`config.mk`:
```
export PLATFORM = asap7
export DESIGN_NAME = cache_fill_fsm
export DESIGN_NICKNAME = d
export VERILOG_FILES = /design/src/rtl/cache_fill_fsm.sv
export SDC_FILE = /design/constraint.sdc
export NUM_CORES = 1
export LEC_CHECK = 0
export ABC_AREA = 1
export ABC_CLOCK_PERIOD_IN_PS = 310
export BUFFER_PORTS_ARGS = -buffer_cell BUFx2_ASAP7_75t_R
export CAP_MARGIN = 20
export CORE_AREA = 1 1 8.2 8.4
export CORNER = WC
export CTS_CLUSTER_DIAMETER = 50
export CTS_CLUSTER_SIZE = 20
export DETAILED_ROUTE_END_ITERATION = 12
export DIE_AREA = 0 0 9.2 9.4
export GPL_TIMING_DRIVEN = 0
export PLACE_DENSITY = 0.76
export SLEW_MARGIN = 20
export SYNTH_ARGS = -nofsm -noshare
export SYNTH_HDL_FRONTEND = slang
export SYNTH_SLANG_ARGS = --single-unit
```
`constraint.sdc`:
```
# times in ps, capacitances in fF
create_clock -name clk -period 310 [get_ports clk]
set_input_delay 15.5 -clock clk [delete_from_list [all_inputs] [get_ports clk]]
set_output_delay 15.5 -clock clk [all_outputs]
set_load 0.5 [all_outputs]
```
`src/rtl/cache_fill_fsm.sv`:
```
// Refill sequencer for a direct-mapped cache: one block of pipelined word reads per miss,
// each returned word written to the data array, tag written together with the final word.
module cache_fill_fsm #(
  parameter int WORDS_PER_BLOCK = 8,
  parameter int ADDR_WIDTH      = 16,
  parameter int DATA_WIDTH      = 16
) (
  input  logic                  clk,
  input  logic                  rst,
  input  logic                  miss_detected,
  input  logic [ADDR_WIDTH-1:0] miss_address,
  input  logic                  memory_data_valid,
  input  logic [DATA_WIDTH-1:0] memory_data,
  output logic                  fsm_busy,
  output logic                  mem_read,
  output logic [ADDR_WIDTH-1:0] memory_address,
  output logic [ADDR_WIDTH-1:0] cache_address,
  output logic [DATA_WIDTH-1:0] cache_data,
  output logic                  write_data_array,
  output logic                  write_tag_array
);

  localparam int CW          = $clog2(WORDS_PER_BLOCK) + 1;
  localparam int WORD_BYTES  = DATA_WIDTH / 8;
  localparam int BLOCK_BYTES = WORDS_PER_BLOCK * WORD_BYTES;
  localparam logic [ADDR_WIDTH-1:0] BLOCK_MASK = ~ADDR_WIDTH'(BLOCK_BYTES - 1);
  localparam logic [CW-1:0] CNT_FULL = CW'(WORDS_PER_BLOCK);
  localparam logic [CW-1:0] CNT_LAST = CW'(WORDS_PER_BLOCK - 1);

  typedef enum logic {
    S_IDLE,
    S_FILL
  } state_t;

  state_t                r_state;
  state_t                w_next_state;
  logic [ADDR_WIDTH-1:0] r_base;
  logic [CW-1:0]         r_req_cnt;
  logic [CW-1:0]         r_rsp_cnt;
  logic                  w_issue;
  logic                  w_accept;

  always_ff @(posedge clk) begin
    if (rst) begin
      r_state   <= S_IDLE;
      r_base    <= '0;
      r_req_cnt <= '0;
      r_rsp_cnt <= '0;
    end else begin
      r_state <= w_next_state;
      case (r_state)
        S_IDLE: begin
          if (miss_detected) begin
            r_base    <= miss_address & BLOCK_MASK;
            r_req_cnt <= '0;
            r_rsp_cnt <= '0;
          end
        end
        S_FILL: begin
          if (w_issue)  r_req_cnt <= r_req_cnt + CW'(1);
          if (w_accept) r_rsp_cnt <= r_rsp_cnt + CW'(1);
        end
        default: ;
      endcase
    end
  end

  // Request and response streams run independently; responses may overlap issuing.
  always_comb begin
    w_next_state     = r_state;
    w_issue          = 1'b0;
    w_accept         = 1'b0;
    fsm_busy         = 1'b0;
    mem_read         = 1'b0;
    memory_address   = '0;
    cache_address    = '0;
    cache_data       = '0;
    write_data_array = 1'b0;
    write_tag_array  = 1'b0;
    case (r_state)
      S_IDLE: begin
        if (miss_detected) w_next_state = S_FILL;
      end
      S_FILL: begin
        fsm_busy = 1'b1;
        if (r_req_cnt < CNT_FULL) begin
          w_issue        = 1'b1;
          mem_read       = 1'b1;
          memory_address = r_base + ADDR_WIDTH'(int'(r_req_cnt) * WORD_BYTES);
        end
        if (memory_data_valid && (r_rsp_cnt < CNT_FULL)) begin
          w_accept         = 1'b1;
          write_data_array = 1'b1;
          cache_address    = r_base + ADDR_WIDTH'(int'(r_rsp_cnt) * WORD_BYTES);
          cache_data       = memory_data;
          if (r_rsp_cnt == CNT_LAST) begin
            write_tag_array = 1'b1;
            w_next_state    = S_IDLE;
          end
        end
      end
      default: w_next_state = S_IDLE;
    endcase
  end

endmodule

```
### Word-level counts from Yosys, hierarchy flattened

Cells that the tools add are included.

| operators by class | value |
|---|---|
| add/subtract/negate cells | 4 |
| order comparisons | 2 |
| eq/ne operators | 4 |
| multiplexer cells | 23 |
| bitwise gates (word level) | 1 |
| reduce and logical (&&, ||, !) cells | 4 |

Operators with widths:

| kind | number |
|---|---|
| 2-to-1 mux 16 bit | 6 |
| adder 16 x 5 -> 16 bit | 2 |
| case mux 4 bit (2 select lines) | 2 |
| 2-to-1 mux 4 bit | 3 |
| 2-to-1 mux 1 bit | 11 |
| adder 4 x 1 -> 4 bit, second input constant | 2 |
| less-than comparator 4 bit, second input constant | 2 |
| inequality test 2 bit, second input constant | 3 |
| AND reduction 2 bit | 3 |
| equality test 4 x 3 -> 1 bit, second input constant | 1 |
| case mux 1 bit (2 select lines) | 1 |
| logical AND 1 bit | 1 |
| NOT 1 bit | 1 |

| storage, ports and cells | value |
|---|---|
| register bits | 21 |
| input port bits | 36 |
| output and inout port bits | 52 |
| word-level logic and storage cells | 42 |

### Logic depth before layout (Yosys ltp)

Gate-level depths: netlist (run 1).

| depth | value |
|---|---|
| depth after elaboration | 6 |
| depth in mapped cells | 6 |
| depth with buffers taken out | 5 |

### Least setup slack after synthesis (run 1)

No wires, ideal clock.

| path | value |
|---|---|
| path kind | register to register |
| start point | register r_state |
| end point | register r_rsp_cnt[1] |
| library setup time | 29.2 ps |
| arrival | 289.9 ps |
| data required time | 280.8 ps |
| slack | -9.1 ps |
| stages on the path, launching flop included | 6 |
| path buffers | 0 |
| clock period less this slack | 319.1 ps |
| cells stage by stage | DFFHQNx1 -> INVx6 -> NAND3x2 -> INVx4 -> AO21x1 -> NOR2x1 |

| between the ends | value |
|---|---|
| longest elaborated chain between the ends | 3 |
| elaborated cells on any way between the ends | 6 |
| those cells by class | eq/ne (2); mux (2); bitwise (1); reduce/logical (1) |

Ends and longest elaborated chain:

| element | RTL line | RTL |
|---|---|---|
| start: declaration | 35 | `state_t r_state;` |
| start signal: assignment | 50 | `r_state <= w_next_state;` |
| 2-to-1 mux 1 bit or NOT 1 bit (tied branches) | -- |  |
| inequality test 2 bit (no source line) | -- |  |
| AND reduction 2 bit (no source line) | -- |  |
| end signal: assignment | 61 | `if (w_accept) r_rsp_cnt <= r_rsp_cnt + CW'(1);` |
| end: declaration | 39 | `logic [CW-1:0] r_rsp_cnt;` |

Parallel ways exist; a longest one is shown, timed or not.
A chain may end at the register's enable or synchronous reset.

### Worst setup path in the final report (run 1)

| path | value |
|---|---|
| start point | register r_state |
| end point | output port cache_data[2] |

| between the ends | value |
|---|---|
| longest elaborated chain between the ends | 1 |

Ends and longest elaborated chain:

| element | RTL line | RTL |
|---|---|---|
| 2-to-1 mux 16 bit | 80 | `case (r_state)` |
| end: declaration | 18 | `output logic [DATA_WIDTH-1:0] cache_data,` |

No other way between the ends.

==> impl_metrics.py, run 1 <==
metrics = {
    "drt": {
        "drt_iter0_drc": 39,
        "drt-pass1-iter-count": 2,
        "routed_wirelength_um": 579,
        "drc": 0,
        "route.detailed.wl_per_inst_um": 1.60,
        "via_per_inst": 5.55,
        "num_vias": 2016,
        "detail-route-antenna-nets": 0,
    },
    "worst_hold_path": {
        "min_from": "miss_detected",
        "holdPathStages": 4,
        "whs_endpoint": "r_state$_SDFF_PP0_",
        "hold_path.class": "in -> reg",
    },
    "synthesis": {
        "syn_inst": 177,
        "ys_seq_area_share_pct": 29.6,
        "synth_area_um2": 20.7,
        "netlist.area_leader.share_pct": 29.6,
        "synth_largest_area_cell": "DFFHQNx1",
        "ys_seq_elements": 21,
        "synth_cell_types": 25,
        "synthTopCellsByArea": "DFFHQNx1, NOR2x1, OA21x2",
        "synth_warnings": 1,
        "syn_avg_cell_area_um2": 0.117,
    },
    "sta": {
        "relSlewSlack_pct": 74.0,
        "worst_slack_ps": -63.3,
        "clock_skew_ps": 5.75,
        "fmaxAchievable_ghz": 2.68,
        "setup_viol_count_final": 66,
        "finalMaxSlewViolations": 0,
        "tightest_slew_ps": 83.1,
        "post-route-min-period_ps": 373,
        "hold_violations": 0,
        "rsz0062_at_grt": "true",
        "fin_crit_sh_pct": 120,
    },
    "floorplan": {
        "die_w_um": 9.20,
        "dieArea_um2": 86.5,
        "die_h_um": 9.40,
        "placeableCoreArea_um2": 52.0,
        "io_pins": 88,
        "initial_core_util_pct": 39.8,
        "num_rows": 27,
    },
    "layout": {
        "area.growth.synth_to_final_pct": 73.2,
        "fin_cells": 363,
        "antennaDiodeCount": 0,
        "stdcell_area_um2": 35.8,
        "fin_util_pct": 69.0,
        "nNetsFinal": 346,
        "drive_gt1_share_pct": 68.3,
    },
    "worst_setup_path": {
        "crit_start": "r_state$_SDFF_PP0_",
        "cp.arrival_ps": 358,
        "critPathMaxStageDelay_ps": 112,
        "r2r-end": "r_base[14]$_SDFFE_PP0P_",
        "path_class": "reg -> out",
        "critPathMaxFanout": 5,
        "start_kind": "register",
        "r2r_start": "r_state$_SDFF_PP0_",
        "cp_common_cell": "BUFx6f",
        "endpoint_kind": "output port",
        "reg2reg_depth": 6,
        "path_cells": "INVx6 -> NAND3x2 -> INVx4 -> BUFx6f -> AND2x4 -> BUFx6f",
        "worst_path_max_delay_cell": "DFFHQNx2",
        "required_ps": 295,
        "rrSetupSlack_ps": -19,
    },
    "power": {
        "p_seq_share_pct": 44.2,
        "power_leakage_nw": 603,
        "p_clk_share_pct": 19.0,
        "power_density_nw_per_um2": 4450,
        "p_comb_share_pct": 36.8,
        "power.total_w": 0.000160,
        "p_sw_w": 0.0000471,
        "vdd_drop_max_mv": 1.70,
        "p_int_w": 0.000112,
        "swShare_pct": 29.5,
    },
    "clock_network": {
        "clk_path_buf_depth": 2,
        "cts_inserted_buffers": 3,
        "insertion_delay_ps": 71,
        "cts.sinks": 21,
        "h-tree-depth": 1,
        "clockRootBuffer": "BUFx2",
        "clk_pin_slew_ps": 58,
        "cts_tree": "done",
    },
    "grt": {
        "grtUsageTotal_pct": 7.31,
        "grt_pass1_wl_um": 819,
        "grt_pass1_vias": 1883,
        "gr-total-overflow": 0,
        "grt_max_degree": 12,
    },
    "placement": {
        "routabilityCongestion": 0.512,
        "placed_cell_area_um2": 28.2,
        "dp_slack_ps": -29.4,
        "place_inst": 313,
        "dp_hpwl_um": 393,
        "port_buffers": 81,
    },
    "outcome": {
        "status": "complete, but fails checks",
        "violations": "setup timing",
    },
    "job": {
        "maxCapViolations": 0,
    },
}
## layout by cell type, fill, tap and decap left out, types with 2 or more instances in the layout
master,n
AND2x2,5
AND2x4,13
AND3x1,11
AO21x1,3
AOI211x1,2
AOI21x1,7
BUFx12f,3
BUFx2,80
BUFx3,34
BUFx6f,27
DFFHQNx1,20
INVx1,14
INVx2,4
INVx4,2
INVx6,2
NAND2x1,14
NAND2x2,2
NAND3x1,3
NOR2x1,20
NOR2x2,9
OA211x2,5
OA21x2,22
OAI21x1,2
TIELOx1,2
## how the worst max path moves through the flow
stage	end	slack, ps	cells past startpoint
after floorplan	r_base[6]$_SDFFE_PP0P_	0.5	5
after global placement	cache_data[8]	-30	6
after detailed placement	cache_data[8]	-29	6
after CTS	cache_data[15]	-59	6
after global routing	cache_data[14]	-75	6
final	cache_data[2]	-63	6
## synth_stat cells (all sizes together)
cell / instances
TIELO: 1
OAI21: 2
AOI211: 2
INV: 22
BUF: 14
OA211: 5
AND2: 18
AO21: 3
NAND3: 4
AOI21: 7
DFFHQN: 21
OA21: 22
AND3: 11
NOR2: 29
NAND2: 16
## cell type report
| class | count | area (um2) |
|---|---|---|
| buffer | 9 | 1.33 |
| sequential | 21 | 6.14 |
| tie | 2 | 0.0875 |
| inverter | 22 | 1.25 |
| clock buffer | 4 | 0.292 |
| tap | 54 | 1.57 |
| multi-input combinational | 119 | 13.1 |
| timing repair buffer | 132 | 12.0 |
| fill | 265 | 16.1 |
## state kept, by name, summed over array words and instances, names as in the netlist
name and flops:
r_req_cnt 4, r_rsp_cnt 4, r_state 1, r_base 12
## layer usage
layer	track usage [%]	up-vias	wire [um]
M1	-	817	-
M2	14.5	1000	201
M3	15.0	140	288
M4	1.91	59	41
M5	4.33	0	47
M6	0	0	0
M7	0	-	0
## repair_timing
item                       4_1_cts  5_1_grt
setup buffers                   18       15
hold endpoints to repair        11        5
hold buffers                    11        5
setup endpoints to repair       67       69
pin swaps                        7       12
gates cloned                     1        3
gates resized for setup         26       87
## power by group through the flow
stage	clock network [W]	registers (W)	logic, W
detailed placement	0	0.0000745	0.0000377
global placement	0	0.0000744	0.0000375
finish	0.0000303	0.0000706	0.0000587
CTS	0.0000297	0.0000706	0.0000458
global route	0.0000316	0.0000708	0.0000609
floorplan	0	0.0000741	0.0000245
## through the flow
step                      setup TNS [ps]  hold WS (ps)
after floorplan                        0          6.82
after global placement              -838          47.4
after detailed placement            -835          47.8
after CTS                          -2737          4.14
after global routing               -3204          2.21
final                              -2595          1.51
## logic make-up (layout without fill, tap and decap cells)
family	count (synthesis)	count (layout)	synth area share, %
AOI/OAI and AO/OA	41	41	21.7
buffers and inverters	36	167	12.3
DFF	21	21	29.6
other	1	2	0.211
and+or+nand+nor	78	78	36.2
## worst max-delay path: cells and delay by family (launching register included)
family	cells	cell delay [ps]
buf+inv	4	104
simple gates	2	67
flops	1	112
Note: power is estimated with default switching activity, not from simulation.
==> run 2, diff against run 1 <==
--- a/config.mk
+++ b/config.mk
@@ -9,14 +9,16 @@
 export ABC_CLOCK_PERIOD_IN_PS = 310
 export BUFFER_PORTS_ARGS = -buffer_cell BUFx2_ASAP7_75t_R
 export CAP_MARGIN = 20
-export CORE_AREA = 1 1 8.2 8.4
+export CELL_PAD_IN_SITES_DETAIL_PLACEMENT = 1
+export CELL_PAD_IN_SITES_GLOBAL_PLACEMENT = 2
+export CORE_AREA = 1 1 10.6 10.8
 export CORNER = WC
 export CTS_CLUSTER_DIAMETER = 50
 export CTS_CLUSTER_SIZE = 20
 export DETAILED_ROUTE_END_ITERATION = 12
-export DIE_AREA = 0 0 9.2 9.4
+export DIE_AREA = 0 0 11.6 11.8
 export GPL_TIMING_DRIVEN = 0
-export PLACE_DENSITY = 0.76
+export PLACE_DENSITY_LB_ADDON = 0.1
 export SLEW_MARGIN = 20
 export SYNTH_ARGS = -nofsm -noshare
 export SYNTH_HDL_FRONTEND = slang
==> run 2 against run 1 <==
  * The run still ends with setup timing unresolved
  * Final cell count rose by 6.1%
  * Die area grew 58%
  * Largest power group unchanged
  * Clock skew rose by 0.55 ps
  * Largest cell class unchanged
==> impl_metrics.py, run 2 (synthesis gave the netlist of run 1 again) <==
metrics = {
    "outcome": {
        "status": "complete, but fails checks",
        "violations": "setup timing",
    },
    "floorplan": {
        "die_h_um": 11.8,
        "dieArea_um2": 137,
        "placeableCoreArea_um2": 92.9,
        "die_w_um": 11.6,
        "io_pins": 88,
        "num_rows": 36,
        "initial_core_util_pct": 22.3,
    },
    "placement": {
        "dp_hpwl_um": 478,
        "placed_cell_area_um2": 28.8,
        "routabilityCongestion": 0.532,
        "port_buffers": 81,
        "dp_slack_ps": -38.0,
    },
    "clock_network": {
        "clockRootBuffer": "BUFx2",
        "h-tree-depth": 1,
        "insertion_delay_ps": 71,
        "clk_pin_slew_ps": 58,
        "cts_tree": "done",
        "clk_path_buf_depth": 2,
        "cts_inserted_buffers": 3,
        "cts.sinks": 21,
    },
    "layout": {
        "area.growth.synth_to_final_pct": 78.5,
        "stdcell_area_um2": 36.9,
        "antennaDiodeCount": 0,
        "regMostFlops": "r_base",
        "nNetsFinal": 350,
        "final_common_cell": "BUFx2",
        "reg_top3": "r_base x12, r_req_cnt x4, r_rsp_cnt x4",
        "drive_gt1_share_pct": 69.0,
        "largest_reg_flops": 12,
        "layout_common_cells": "BUFx2, BUFx3, BUFx6f, OA21x2",
    },
    "worst_setup_path": {
        "required_ps": 295,
        "endpoint_kind": "output port",
        "r2r-end": "r_base[5]$_SDFFE_PP0P_",
        "critPathMaxStageDelay_ps": 112,
        "path_cells": "INVx6 -> NAND3x2 -> INVx4 -> BUFx12f -> AND2x2 -> BUFx2",
        "cp.arrival_ps": 361,
        "worst_path_max_delay_cell": "DFFHQNx2",
        "reg2reg_depth": 7,
        "start_kind": "register",
        "critPathMaxFanout": 10,
        "rrSetupSlack_ps": -42,
        "r2r_start": "r_state$_SDFF_PP0_",
        "path_class": "reg -> out",
    },
    "sta": {
        "relSlewSlack_pct": 73.8,
        "rsz0062_at_grt": "true",
        "worst_slack_ps": -66.4,
        "hold_violations": 0,
        "fin_crit_sh_pct": 121,
        "setup_viol_count_final": 70,
        "clock_skew_ps": 6.30,
        "fmaxAchievable_ghz": 2.66,
        "finalMaxSlewViolations": 0,
        "tightest_slew_ps": 83.8,
        "post-route-min-period_ps": 376,
    },
    "drt": {
        "route.detailed.wl_per_inst_um": 1.69,
        "num_vias": 1967,
        "via_per_inst": 5.11,
        "routed_wirelength_um": 651,
        "drc": 0,
        "detail-route-antenna-nets": 0,
        "drt_iter0_drc": 11,
        "wl_m2_um": 254,
        "wl_m4_um": 40,
        "wl_m3_um": 309,
        "drt-pass1-iter-count": 2,
    },
    "worst_hold_path": {
        "whs_endpoint": "r_state$_SDFF_PP0_",
        "min_from": "miss_detected",
        "holdPathStages": 4,
        "hold_path.class": "in -> reg",
    },
    "grt": {
        "grtUsageTotal_pct": 5.65,
        "grt_pass1_vias": 2087,
        "grt_pass1_wl_um": 994,
        "grt_max_degree": 12,
        "gr-total-overflow": 0,
    },
    "power": {
        "vdd_drop_max_mv": 1.16,
        "power_density_nw_per_um2": 4370,
        "power_leakage_nw": 616,
    },
    "job": {
        "maxCapViolations": 0,
    },
}
==> run 2: changes by cell type in the layout (fill, tap and decap cells not counted) <==
cell	delta
AND2x2	+1
BUFx12f	-1
NAND3x2	+1
NAND3x1	-1
BUFx2	-4
BUFx6f	+5
AND2x4	-1
BUFx4f	-1
BUFx3	+5
==> run 2: how the worst max path moves through the flow <==
stage | endpoint | from | slack [ps] | cells after the start
3_5_place_dp | cache_data[4] | r_state$_SDFF_PP0_ | -38 | 6
5_1_grt | cache_address[12] | r_base[5]$_SDFFE_PP0P_ | -85 | 6
6_report | cache_data[10] | r_state$_SDFF_PP0_ | -66 | 6
3_3_place_gp | cache_data[7] | r_state$_SDFF_PP0_ | -40 | 6
4_1_cts | cache_address[14] | r_base[5]$_SDFFE_PP0P_ | -65 | 6
2_1_floorplan | r_base[6]$_SDFFE_PP0P_ | r_state$_SDFF_PP0_ | 0.5 | 5
==> run 2: area by class of cell <==
type / instances / area [um2]
tie cells: 2 / 0.0875
well taps: 72 / 2.10
repair buffers: 136 / 12.6
flip-flops and latches: 21 / 6.14
plain buffers: 9 / 1.21
clock buffers: 4 / 0.292
multi-input cells: 119 / 13.2
fillers: 615 / 56.0
inverters: 22 / 1.25
==> run 2: worst max-delay path, delay by kind of cell, from the launching register on <==
family,cells,cell delay (ps)
buf+inv,4,108
flops,1,112
simple gates,2,67
==> run 2: repair_timing <==
action,in CTS,in global routing
hold endpoints to repair,16,0
pin swaps,22,16
endpoints found under the setup margin,67,69
setup buffers,24,12
gates resized for setup,84,43
hold buffers,16,0
cloned,3,2
==> run 2: power by group <==
part	switching, W	leakage [nW]	internal [W]
sequential	0.00000344	57.8	0.0000671
clock	0.0000200	3.77	0.0000103
combinational	0.0000240	554	0.0000361
==> run 2: through the flow <==
| step | hold slack, ps | util, % | total power, W | cells | TNS (ps) |
|---|---|---|---|---|---|
| 6_report | 1.40 | 39.8 | 0.000162 | 385 | -3244 |
| 5_1_grt | 0.899 | 39.8 | 0.000168 | 385 | -4209 |
| 4_1_cts | 2.33 | 37.1 | 0.000157 | 373 | -3108 |
| 3_5_place_dp | 49.0 | 30.9 | 0.000113 | 331 | -1216 |
| 3_3_place_gp | 49.1 | 30.9 | 0.000113 | 331 | -1255 |
| 2_1_floorplan | 6.82 | - | 0.0000986 | 178 | 0 |
==> run 2: metal layers <==
metal / share of wire (%) / vias to the layer above / global-route usage (%)
M6: 0 / 0 / 0
M4: 6.1 / 54 / 1.57
M1: - / 824 / -
M7: 0 / - / 0
M2: 39 / 995 / 11.8
M5: 7.1 / 0 / 2.30
M3: 47 / 94 / 11.8
==> run 3, diff against run 2 <==
==> config.mk (replaced) <==
export PLATFORM = asap7
export DESIGN_NAME = cache_fill_fsm
export DESIGN_NICKNAME = d
export VERILOG_FILES = /design/src/rtl/cache_fill_fsm.sv
export SDC_FILE = /design/constraint.sdc
export NUM_CORES = 1
export LEC_CHECK = 0
export ABC_AREA = 1
export ABC_CLOCK_PERIOD_IN_PS = 390
export BUFFER_PORTS_ARGS = -buffer_cell BUFx2_ASAP7_75t_R
export CAP_MARGIN = 20
export CELL_PAD_IN_SITES_DETAIL_PLACEMENT = 1
export CELL_PAD_IN_SITES_GLOBAL_PLACEMENT = 2
export CORE_AREA = 1 1 10.1 10.3
export CORNER = WC
export CTS_CLUSTER_DIAMETER = 50
export CTS_CLUSTER_SIZE = 20
export DETAILED_ROUTE_END_ITERATION = 12
export DIE_AREA = 0 0 11.1 11.3
export GPL_TIMING_DRIVEN = 0
export PLACE_DENSITY_LB_ADDON = 0.1
export SYNTH_ARGS = -nofsm -noshare
export SYNTH_HDL_FRONTEND = slang
export SYNTH_SLANG_ARGS = --single-unit
==> constraint.sdc (replaced) <==
# times in ps, capacitances in fF
create_clock -name clk -period 390 [get_ports clk]
set_input_delay 39 -clock clk [delete_from_list [all_inputs] [get_ports clk]]
set_output_delay 39 -clock clk [all_outputs]
set_load 0.5 [all_outputs]
==> run 3 against run 2 <==
  * The flow still finishes with violations (setup timing)
  * Critical path depth stayed put
  * Wire length is 9.8% lower
  * Total power is 23% lower
  * Global-route usage hardly changed
  * Critical path type unchanged
  * Combinational power is 37% lower
  * Non-clock buffer count is 30 lower
  * Worst setup slack better by 64 ps
  * Largest cell class is now multi-input combinational cells
  * Core utilization is 0.61 points lower
  * Register-to-register slack better by 63 ps
==> impl_metrics.py, run 3 (synthesis gave the netlist of run 1 again) <==
metrics = {
    "clock_network": {
        "h-tree-depth": 1,
        "cts.sinks": 21,
        "clk_pin_slew_ps": 57,
        "cts_inserted_buffers": 3,
        "clockRootBuffer": "BUFx2",
        "cts_tree": "done",
        "insertion_delay_ps": 73,
        "clk_path_buf_depth": 2,
    },
    "worst_hold_path": {
        "hold_path.class": "in -> reg",
        "holdPathStages": 3,
    },
    "sta": {
        "fin_crit_sh_pct": 101,
        "setup_viol_count_final": 7,
        "rsz0062_at_grt": "true",
        "post-route-min-period_ps": 392,
        "hold_violations": 0,
        "tightest_slew_ps": 82.0,
        "clock_skew_ps": 8.30,
        "fmaxAchievable_ghz": 2.55,
        "timing.setup.tns_ps": -11.6,
        "worst_slack_ps": -2.47,
        "finalMaxSlewViolations": 0,
        "relSlewSlack_pct": 74.4,
    },
    "worst_setup_path": {
        "worst-path-stages": 6,
        "endpoint_kind": "output port",
        "required_ps": 351,
        "path_cells": "BUFx6f -> NAND3x2 -> INVx4 -> BUFx12f -> AND2x2 -> BUFx2",
        "path_class": "reg -> out",
        "start_kind": "register",
        "critPathMaxFanout": 10,
        "worst_path_max_delay_cell": "DFFHQNx1",
        "critPathMaxStageDelay_ps": 102,
        "cpLargestDelayFamily": "buffers and inverters",
        "crit_buf_inv": 4,
        "reg2reg_depth": 6,
        "cp.arrival_ps": 353,
    },
    "grt": {
        "gr-total-overflow": 0,
        "grt_pass1_wl_um": 906,
        "grt_pass1_vias": 1894,
        "grtUsageTotal_pct": 5.67,
        "grt_max_degree": 13,
    },
    "layout": {
        "area.growth.synth_to_final_pct": 57.6,
        "final_common_cell": "BUFx2",
        "reg_top3": "r_base x12, r_req_cnt x4, r_rsp_cnt x4",
        "nNetsFinal": 320,
        "antennaDiodeCount": 0,
        "largest_reg_flops": 12,
        "regMostFlops": "r_base",
        "layout_common_cells": "BUFx2, NOR2x1, OA21x2, DFFHQNx1, BUFx6f",
        "drive_gt1_share_pct": 62.5,
        "stdcell_area_um2": 32.6,
    },
    "power": {
        "vdd_drop_max_mv": 1.15,
        "power_density_nw_per_um2": 3830,
        "power_leakage_nw": 518,
    },
    "floorplan": {
        "num_rows": 34,
        "initial_core_util_pct": 24.8,
        "die_w_um": 11.1,
        "dieArea_um2": 125,
        "die_h_um": 11.3,
        "placeableCoreArea_um2": 83.3,
        "io_pins": 88,
    },
    "placement": {
        "placed_cell_area_um2": 28.6,
        "port_buffers": 81,
        "dp_hpwl_um": 467,
        "routabilityCongestion": 0.500,
    },
    "drt": {
        "detail-route-antenna-nets": 0,
        "routed_wirelength_um": 587,
        "via_per_inst": 5.28,
        "num_vias": 1852,
        "drc": 0,
        "route.detailed.wl_per_inst_um": 1.67,
        "drt-pass1-iter-count": 2,
        "drt_iter0_drc": 20,
    },
    "outcome": {
        "violations": "setup timing",
        "status": "complete, but fails checks",
    },
    "job": {
        "maxCapViolations": 0,
    },
}
==> run 3: cell count changes in the layout (fill, tap and decap cells not counted), sizes merged <==
cell and change:
BUF -30
==> run 3: report_power, final <==
group / total (W) / leakage [nW] / internal (W) / switching (W)
combinational: 0.0000379 / 453 / 0.0000214 / 0.0000161
sequential: 0.0000562 / 57.8 / 0.0000534 / 0.00000273
clock: 0.0000309 / 7.07 / 0.0000146 / 0.0000163
==> run 3: final timing paths <==
path / from / slack, ps / end
worst max-delay path: r_rsp_cnt[3]$_SDFFE_PP0P_ / -2 / cache_data[11]
worst min-delay path: miss_detected / 3 / r_state$_SDFF_PP0_
worst max register to register: r_state$_SDFF_PP0_ / 20 / r_req_cnt[2]$_SDFFE_PP0P_
worst min register to register: r_req_cnt[2]$_SDFFE_PP0P_ / 110 / r_req_cnt[3]$_SDFFE_PP0P_
==> run 3: final cells by class <==
type                            count  area [um2]
Sequential cell                    21        6.14
Multi-Input combinational cell    119        12.7
Inverter                           22        1.15
Fill cell                         580        50.7
Buffer                             14        1.46
Timing Repair Buffer              101        8.63
Clock buffer                        4       0.423
Tie cell                            2      0.0875
Tap cell                           68        1.98
==> run 3: worst register-to-register path, stage by stage (launching register included) <==
cell and delay (ps):
DFFHQNx2 122, BUFx6f 41, BUFx2 35, NAND2x2 35
BUFx3 51, AO21x1 35, AND3x1 36
==> run 3: layer usage <==
metal | wire (um) | GRT usage, %
M3 | 266 | 11.0
M7 | 0 | 0
M2 | 234 | 12.2
M5 | 43 | 2.42
M4 | 43 | 2.00
M6 | 0 | 0
==> run 3: through the flow <==
stage / worst slack, ps / instances / total power (W) / util [%] / hold slack [ps]
2_1_floorplan: 50.2 / 178 / 0.0000784 / - / 30.3
3_3_place_gp: -2.46 / 327 / 0.0000898 / 34.4 / 73.3
3_5_place_dp: -1.71 / 327 / 0.0000898 / 34.4 / 74.1
4_1_cts: -6.99 / 350 / 0.000123 / 37.4 / 2.04
5_1_grt: -18.2 / 351 / 0.000130 / 39.1 / 2.92
6_report: -2.47 / 351 / 0.000125 / 39.1 / 2.66
==> run 3: repair_timing <==
action | in CTS | in global routing
setup buffers | 17 | 1
cloned | 1 | 0
endpoints found under the setup margin | 40 | 39
endpoints found under the hold margin | 3 | 0
hold buffers | 1 | 0
pin swaps | 7 | 5
resized for setup | 26 | 32
